<file path="src/rtl/i2c_mon_pkg.sv">
// Shared types and constants for the I2C bus monitor.
//   i2c_mon_state_t : bus-tracking FSM state
//   BIT_CNT_W       : width of the bit counter output
//   BITS_PER_BYTE   : SCL rises per byte including the ACK bit
package i2c_mon_pkg;
  localparam int BIT_CNT_W     = 4;
  localparam int BITS_PER_BYTE = 9;

  typedef enum logic [1:0] {
    ARM       = 2'd0,
    IDLE      = 2'd1,
    BUSY      = 2'd2,
    FREE_WAIT = 2'd3
  } i2c_mon_state_t;
endpackage

</file>
<file path="src/rtl/dff.sv">
// Plain D flop with asynchronous active-low reset and a configurable reset value.
//   clk, resetn : clock / async reset
//   d, q        : WIDTH-bit data in / out
module dff #(
  parameter int               WIDTH   = 1,
  parameter logic [WIDTH-1:0] RST_VAL = '0
) (
  input  logic             clk,
  input  logic             resetn,
  input  logic [WIDTH-1:0] d,
  output logic [WIDTH-1:0] q
);
  always_ff @(posedge clk or negedge resetn) begin
    if (!resetn) q <= RST_VAL;
    else         q <= d;
  end
endmodule

</file>
<file path="src/rtl/edge_detector.sv">
// Enable-qualified edge detector. The history flop only advances when
// flop_en is high, and edges are reported only in those cycles.
//   clk, resetn : clock / async reset (history flop resets to 0)
//   flop_en     : sample strobe
//   signal_in   : level to watch
//   rise, fall  : combinational edge indications, valid while flop_en=1
module edge_detector (
  input  logic clk,
  input  logic resetn,
  input  logic flop_en,
  input  logic signal_in,
  output logic rise,
  output logic fall
);
  logic prev;

  always_ff @(posedge clk or negedge resetn) begin
    if (!resetn)      prev <= 1'b0;
    else if (flop_en) prev <= signal_in;
  end

  assign rise = flop_en &  signal_in & ~prev;
  assign fall = flop_en & ~signal_in &  prev;
endmodule

</file>
<file path="src/rtl/i2c_sample_prescaler.sv">
// Sample-tick generator: counts 0..prescale and strobes sample_tick on the
// terminal count.
//   clk, resetn : clock / async reset
//   monitor_en  : enable; low holds the count at 0 and suppresses ticks
//   prescale    : tick period minus one
//   sample_tick : one-cycle strobe
module i2c_sample_prescaler #(
  parameter int PRESCALE_WIDTH = 16
) (
  input  logic                      clk,
  input  logic                      resetn,
  input  logic                      monitor_en,
  input  logic [PRESCALE_WIDTH-1:0] prescale,
  output logic                      sample_tick
);
  logic [PRESCALE_WIDTH-1:0] cnt;
  logic                      run;

  // run keeps the combinational tick low while reset is asserted and for the
  // first cycle after release. The >= guards against prescale being lowered
  // below the current count, which would otherwise wrap the full counter.
  assign sample_tick = run & monitor_en & (cnt >= prescale);

  always_ff @(posedge clk or negedge resetn) begin
    if (!resetn) begin
      run <= 1'b0;
      cnt <= '0;
    end else begin
      run <= 1'b1;
      if (!monitor_en || !run) cnt <= '0;
      else if (sample_tick)    cnt <= '0;
      else                     cnt <= cnt + PRESCALE_WIDTH'(1);
    end
  end
endmodule

</file>
<file path="src/rtl/i2c_bus_monitor.sv">
// I2C bus monitor: synchronises SCL/SDA, samples them on a programmable tick
// and derives START / repeated START / STOP, bus busy, bit/byte framing and a
// sticky arbitration-loss flag.
//   clk, resetn        : clock / async active-low reset
//   monitor_en         : block enable
//   prescale           : tick period minus one (clk cycles)
//   bus_free_time      : ticks after STOP before bus_busy drops
//   scl_in, sda_in     : raw pad inputs
//   master_sda_release : local master is driving SDA high
//   arb_lost_clr       : clears arb_lost (a simultaneous set wins)
//   sample_tick        : sample strobe
//   start_det, rstart_det, stop_det, byte_done : one-cycle registered pulses
//   bit_cnt            : SCL rises since last (r)START, 0..8
//   bus_busy           : bus owned by some master
//   arb_lost           : sticky arbitration loss
module i2c_bus_monitor
  import i2c_mon_pkg::*;
#(
  parameter int PRESCALE_WIDTH = 16,
  parameter int SYNC_STAGES    = 2,
  parameter int FREE_CNT_WIDTH = 8
) (
  input  logic                      clk,
  input  logic                      resetn,
  input  logic                      monitor_en,
  input  logic [PRESCALE_WIDTH-1:0] prescale,
  input  logic [FREE_CNT_WIDTH-1:0] bus_free_time,
  input  logic                      scl_in,
  input  logic                      sda_in,
  input  logic                      master_sda_release,
  input  logic                      arb_lost_clr,
  output logic                      sample_tick,
  output logic                      start_det,
  output logic                      rstart_det,
  output logic                      stop_det,
  output logic                      byte_done,
  output logic [BIT_CNT_W-1:0]      bit_cnt,
  output logic                      bus_busy,
  output logic                      arb_lost
);
  localparam logic [BIT_CNT_W-1:0] LAST_BIT = BIT_CNT_W'(BITS_PER_BYTE - 1);

  // ---- synchronisers: bit 1 = SCL, bit 0 = SDA, reset high (idle bus) ----
  logic [SYNC_STAGES:0][1:0] sync;
  assign sync[0] = {scl_in, sda_in};

  for (genvar g = 0; g < SYNC_STAGES; g++) begin : g_sync
    dff #(.WIDTH(2), .RST_VAL(2'b11)) u_sync (
      .clk    (clk),
      .resetn (resetn),
      .d      (sync[g]),
      .q      (sync[g+1])
    );
  end

  logic scl_s, sda_s;
  assign scl_s = sync[SYNC_STAGES][1];
  assign sda_s = sync[SYNC_STAGES][0];

  // ---- sample tick and edge detection ----
  i2c_sample_prescaler #(.PRESCALE_WIDTH(PRESCALE_WIDTH)) u_presc (
    .clk         (clk),
    .resetn      (resetn),
    .monitor_en  (monitor_en),
    .prescale    (prescale),
    .sample_tick (sample_tick)
  );

  logic scl_rise, scl_fall, sda_rise, sda_fall;

  edge_detector u_scl_edge (
    .clk       (clk),
    .resetn    (resetn),
    .flop_en   (sample_tick),
    .signal_in (scl_s),
    .rise      (scl_rise),
    .fall      (scl_fall)
  );

  edge_detector u_sda_edge (
    .clk       (clk),
    .resetn    (resetn),
    .flop_en   (sample_tick),
    .signal_in (sda_s),
    .rise      (sda_rise),
    .fall      (sda_fall)
  );

  // ---- bus conditions (edges are already tick-qualified) ----
  // An SCL edge in the same tick makes SDA movement ambiguous, so no condition.
  logic scl_edge, start_cond, stop_cond, arb_set;
  assign scl_edge   = scl_rise | scl_fall;
  assign start_cond = sda_fall & scl_s & ~scl_edge;
  assign stop_cond  = sda_rise & scl_s & ~scl_edge;

  i2c_mon_state_t state;
  assign arb_set = scl_rise & (state == BUSY) & master_sda_release & ~sda_s;

  logic [FREE_CNT_WIDTH-1:0] free_cnt;
  logic [FREE_CNT_WIDTH:0]   free_inc;
  logic                      free_done;
  assign free_inc  = {1'b0, free_cnt} + {{FREE_CNT_WIDTH{1'b0}}, 1'b1};
  // >= so that bus_free_time=0 behaves like 1: leave on the first tick.
  assign free_done = free_inc >= {1'b0, bus_free_time};

  // ---- bus-tracking FSM with registered outputs ----
  always_ff @(posedge clk or negedge resetn) begin
    if (!resetn) begin
      state      <= ARM;
      free_cnt   <= '0;
      bit_cnt    <= '0;
      bus_busy   <= 1'b0;
      start_det  <= 1'b0;
      rstart_det <= 1'b0;
      stop_det   <= 1'b0;
      byte_done  <= 1'b0;
    end else begin
      start_det  <= 1'b0;
      rstart_det <= 1'b0;
      stop_det   <= 1'b0;
      byte_done  <= 1'b0;
      if (!monitor_en) begin
        state    <= ARM;
        bit_cnt  <= '0;
        bus_busy <= 1'b0;
        free_cnt <= '0;
      end else if (sample_tick) begin
        case (state)
          // First tick after arming sees spurious rises from the 0-reset
          // detector history; drop them.
          ARM: state <= IDLE;
          IDLE: begin
            if (start_cond) begin
              state     <= BUSY;
              bus_busy  <= 1'b1;
              bit_cnt   <= '0;
              start_det <= 1'b1;
            end
          end
          BUSY: begin
            if (start_cond) begin
              rstart_det <= 1'b1;
              bit_cnt    <= '0;
            end else if (stop_cond) begin
              state    <= FREE_WAIT;
              stop_det <= 1'b1;
              bit_cnt  <= '0;
              free_cnt <= '0;
            end else if (scl_rise) begin
              if (bit_cnt == LAST_BIT) begin
                byte_done <= 1'b1;
                bit_cnt   <= '0;
              end else begin
                bit_cnt <= bit_cnt + BIT_CNT_W'(1);
              end
            end
          end
          FREE_WAIT: begin
            if (start_cond) begin
              state     <= BUSY;
              bit_cnt   <= '0;
              start_det <= 1'b1;
            end else if (free_done) begin
              state    <= IDLE;
              bus_busy <= 1'b0;
            end else begin
              free_cnt <= free_inc[FREE_CNT_WIDTH-1:0];
            end
          end
          default: state <= ARM;
        endcase
      end
    end
  end

  // ---- sticky arbitration loss; survives monitor_en deassertion ----
  always_ff @(posedge clk or negedge resetn) begin
    if (!resetn)           arb_lost <= 1'b0;
    else if (arb_set)      arb_lost <= 1'b1;
    else if (arb_lost_clr) arb_lost <= 1'b0;
  end
endmodule

</file>
<file path="config.mk">
export PLATFORM = ihp-sg13g2
export DESIGN_NAME = i2c_bus_monitor
export DESIGN_NICKNAME = d
export VERILOG_FILES = /design/src/rtl/i2c_mon_pkg.sv /design/src/rtl/dff.sv /design/src/rtl/edge_detector.sv /design/src/rtl/i2c_sample_prescaler.sv /design/src/rtl/i2c_bus_monitor.sv
export SDC_FILE = /design/constraint.sdc
export NUM_CORES = 1
export LEC_CHECK = 0
export BUFFER_PORTS_ARGS = -buffer_cell sg13g2_buf_4
export CAP_MARGIN = 40
export CORE_MARGIN = 20
export CORE_UTILIZATION = 50
export CTS_CLUSTER_SIZE = 8
export DETAILED_ROUTE_END_ITERATION = 10
export PLACE_DENSITY = 0.68
export SYNTH_ARGS = -nofsm -noshare
export SYNTH_HDL_FRONTEND = slang
export SYNTH_SLANG_ARGS = --single-unit
</file>
<file path="constraint.sdc">
create_clock -name clk -period 4.6 [get_ports clk]
set_input_delay 0.46 -clock clk [delete_from_list [all_inputs] [get_ports clk]]
set_output_delay 0.46 -clock clk [all_outputs]
set_load 0.01 [all_outputs]
</file>
[Yosys cells after proc, flatten, opt, wreduce, memory -nomap -nowiden]
Index checks and enable logic that the tools add are counted.
Operators by class
  order comparisons: 2
  eq/ne operators: 17
  bitwise gates (word level): 23
  reductions and logical operators: 10
  mux-type cells: 52
  $add $sub $neg: 3
Operators by type and width (count)
  two-way mux 8 bit: 6
  two-way mux 16 bit: 2
  two-way mux 4 bit: 7
  two-way mux 1 bit: 26
  inequality test 3 bit (second input constant): 6
  AND 1 bit: 17
  adder 16 x 1 -> 16 bit (second input constant): 1
  greater-or-equal comparator 16 bit: 1
  one-hot mux 8 bit (2 select lines): 1
  two-way mux 2 bit: 7
  AND reduction 5 bit: 2
  adder 8 x 1 -> 9 bit (second input constant): 1
  greater-or-equal comparator 9 x 8 -> 1 bit: 1
  one-hot mux 2 bit (4 select lines): 1
  one-hot mux 4 bit (2 select lines): 1
  inequality test 3 x 1 -> 1 bit (second input constant): 2
  inequality test 3 x 2 -> 1 bit (second input constant): 2
  AND reduction 6 bit: 1
  inequality test 5 bit (second input constant): 1
  inverter 1 bit: 5
  adder 4 x 1 -> 4 bit (second input constant): 1
  equality test 2 bit (second input constant): 2
  equality test 4 bit (second input constant): 1
  inequality test 4 bit (second input constant): 1
  10 further kinds: 11
Storage, ports and cells
  flip-flop bits (word level): 43
  logic and storage cells: 122

[Longest topological paths before layout]
  depth after elaboration: 12
  mapped depth: 10
  depth with buffers taken out: 8

[By module]
Synthesis repeated with hierarchy kept, for this count alone.
Second synthesis, totals
  cells, all modules: 366
  area total of the unflattened synthesis: 5294.2 sq um
By module, submodules not included
  i2c_bus_monitor: cells an instance 217, area an instance 2870.3 sq um, instances 1, seq. area each 979.8 sq um
  i2c_sample_prescaler: cells an instance 123, area an instance 1952.2 sq um, instances 1, seq. area each 832.8 sq um
  dff: cells an instance 6, area an instance 127.0 sq um, instances 2, seq. area each 98.0 sq um
  edge_detector: cells an instance 7, area an instance 108.9 sq um, instances 2, seq. area each 49.0 sq um

[Worst setup path before layout]
Ideal clock, no wire load.
  kind: input-to-output
  start: input port prescale[15]
  end: output port sample_tick
  stages on the path: 8
  arrival time: 1.398 ns
  path slack: 2.742 ns
  cell sequence: xor2_1 > nor3_2 > a22oi_1 > and2_1 > a221oi_1 > buf_2 > nand2_1 > inv_1
On the way
  longest elaborated chain between the ends: 2
Ends and longest elaborated chain
  from (decl): RTL line i2c_bus_monitor.sv:26  | input logic [PRESCALE_WIDTH-1:0] prescale,
  greater-or-equal comparator 16 bit: RTL line i2c_sample_prescaler.sv:22  | assign sample_tick = run & monitor_en & (cnt >= prescale);
  AND 1 bit: RTL line i2c_sample_prescaler.sv:22
  to (decl): RTL line i2c_bus_monitor.sv:32  | output logic sample_tick,
No other way between the ends.

[Worst setup path after layout]
  start: register free_cnt[2]
  end: register free_cnt[4]
On the way
  longest elaborated chain between the ends: 6
  elaborated cells between the ends (all ways): 9
  those cells by class: 1 x add/sub; 1 x order compare; 1 x eq/ne; 5 x mux; 1 x reduce/logical
Ends and longest elaborated chain
  from (decl): RTL line i2c_bus_monitor.sv:99  | logic [FREE_CNT_WIDTH-1:0] free_cnt;
  from (signal assigned): RTL line i2c_bus_monitor.sv:167  | free_cnt <= free_inc[FREE_CNT_WIDTH-1:0];
  adder 8 x 1 -> 9 bit (*): RTL line i2c_bus_monitor.sv:102  | assign free_inc = {1'b0, free_cnt} + {{FREE_CNT_WIDTH{1'b0}}, 1'b1};
  branches (longest 5 deep; another with greater-or-equal comparator 9 x 8 -> 1 bit)
Mark *: on every way between the ends. The select of a mux whose other input is x is not followed.
A chain may end at the register's enable or synchronous reset.

==> qor.yml <==
cts.path.max_buffers: 2
vias_per_cell: 6.07
htreeDepth: 3
syn_inst: 333
cts_root_buffer: "buf_4"
min_path_type: "flip-flop to flip-flop"
ctsHoldBuffers: 0
overflow: 0
worst-setup-path-type: "flip-flop to flip-flop"
post_cts_resized: 0
setup_tns_ns: 0
drtIter0Drc: 120
synth_top_area_cell: "dfrbpq_1"
ys_warn_count: 1
wl_per_cell_um: 21.7
die_w_um: 138
synthDistinctLibCells: 29
period_share_pct: 45.9
final_common_cell: "buf_4"
avgSynthCellArea_um2: 14.5
postLayoutCellArea_mm2: 0.00559
r2r_slack_ns: 2.49
dp_hpwl_um: 6600
wl_metal4_um: 156
num_antenna_cells: 0
synth_top_area_share_pct: 43.8
post-cts-setup-buffers: 0
syn_area_mm2: 0.00481
worstMarginPinSlew_ns: 0.577
seqCellArea_mm2: 0.00211
multiInputGateArea_mm2: 0.00249
syn_to_final_growth_pct: 16.1
seq_area_frac_synth_pct: 43.8
wl_metal2_um: 4540
required_ns: 4.69
synth.area.top_cells: "dfrbpq_1 44%, o21ai_1 7.0%, nor2_1 5.0%"
finalWirelength_um: 8490
die_y_um: 138
fmax_ghz: 0.473
dr.pass1.iters: 4
place.gp.congestion: 0.514
grt_pass1_vias: 2401
min_period_ns: 2.11
rows: 25
ant_nets: 0
grt_usage_pct: 6.30
hold_violations: 0
status: "completed"
placed_area_mm2: 0.00543
tritoncts: "built"
synth_nets: 364
maxCapViolCount: 0
dieArea_mm2: 0.0191
setup_viol: 0
cp-end-kind: "flip-flop"
num-fill-cells: 517
grt_max_degree: 9
ios: 42
io_buffers: 41
worstSkewPairLatency_ns: 0.23
powerDensity_mw_per_mm2: 128
clkSinkCount: 43
remaining_drc_errors: 0
crit_path_max_fanout: 8
power.total_uw: 716
yosys_register_bits: 43
startpoint_type: "flip-flop"
finClkSkew_ns: 0.00639
layout-drive-gt1-share_pct: 13.8
p_leak_nw: 253
final_cell_mix: "50 x buf_4, 43 x dfrbpq_1, 37 x o21ai_1, 33 x nor2_1, 32 x nand2_1"
dr_total_vias: 2381
core_mm2: 0.00925
cts_buffers: 9
wl_metal3_um: 3790
rsz0062_at_grt: "false"
antenna_found_initial: 0
start_util_pct: 52.0
path_clk_slew_ns: 0.05
peakVddDrop_mv: 0.859
finalMaxSlewViolations: 0
nWellTaps: 0
nNetsFinal: 420
grt_pass1_wl_um: 14100
slew_headroom_pct: 77.0
drv_fanout: 0
cp.arrival_ns: 2.20
kinds of logic (layout without fill, tap and decap cells):
kind of cell / Yosys count / after routing / share of synthesized area, %
multiplexers: 2 / 2 / 0.754
AND/OR/NAND/NOR: 156 / 156 / 29.0
XOR/XNOR: 20 / 20 / 6.03
buffers and inverters: 35 / 94 / 4.45
flip-flops: 43 / 43 / 43.8
AO/OA/AOI/OAI: 76 / 76 / 15.9
other: 1 / 1 / 0.151
critical path, stage by stage, from the launching register on:
cell and delay (ns):
dfrbpq_1 0.25, nand3_1 0.28, nor3_2 0.22, mux2_1 0.21
a221oi_1 0.15, o21ai_1 0.11, a221oi_1 0.49, a22oi_1 0.19
o21ai_1 0.07
cells in the mapped netlist (all sizes together):
cell type / n
xor2: 11
and4: 4
nor2b: 10
or4: 1
nand2: 32
nand3: 19
dfrbpq: 43
nor2: 33
or3: 4
nor4: 1
a21oi: 16
a221oi: 6
and2: 7
nand2b: 20
mux2: 2
a22oi: 10
nand4: 7
xnor2: 9
a21o: 7
nor3: 9
or2: 4
inv: 26
buf: 9
and3: 5
o21ai: 37
tiehi: 1
metal layers:
metal,vias to the layer above,global-route usage [%],share of wire [%]
Metal1,1292,-,-
Metal2,1047,16.3,53
Metal3,40,9.72,45
Metal4,2,0,1.8
Metal5,-,0,0.082
area by class of cell:
type | count | share of cell area (%)
Inverter | 26 | 2.53
Tie cell | 1 | 0.130
Multi-Input combinational cell | 254 | 44.5
Clock inverter | 5 | 0.487
Timing Repair Buffer | 54 | 12.3
Sequential cell | 43 | 37.7
Clock buffer | 9 | 2.34
power by group:
group / total, mW / internal [mW] / switching [mW]
logic: 0.0445 / 0.0232 / 0.0213
registers: 0.515 / 0.509 / 0.00532
clock network: 0.157 / 0.0751 / 0.0816
metrics by stage:
step	util [%]	std cells	setup slack (ns)	hold WS (ns)
2_1_floorplan	-	333	2.74	0.184
3_3_place_gp	58.7	378	2.51	0.186
3_5_place_dp	58.7	378	2.49	0.187
4_1_cts	60.4	392	2.48	0.207
5_1_grt	60.4	392	2.26	0.211
6_report	60.4	392	2.49	0.203
flip-flops by register name (all words and copies together) (netlist names):
signal / count
arb_lost: 1
state: 2
free_cnt: 8
u_presc.run: 1
u_presc.cnt: 16
bit_cnt: 4
start_det: 1
rstart_det: 1
u_scl_edge.prev: 1
stop_det: 1
bus_busy: 1
byte_done: 1
u_sda_edge.prev: 1
g_sync.u_sync.q: 4
final timing paths:
kind,from,to,cells after the start
setup / recovery,free_cnt[2],free_cnt[4],8
hold / removal,g_sync[0].u_sync.q[0],g_sync[1].u_sync.q[0],0
setup reg to reg,free_cnt[2],free_cnt[4],8
hold reg to reg,g_sync[0].u_sync.q[0],g_sync[1].u_sync.q[0],0
max in group asynchronous,resetn,u_presc.cnt[14],4
min in group asynchronous,resetn,free_cnt[4],1
Note: power is estimated with default switching activity, not from simulation.
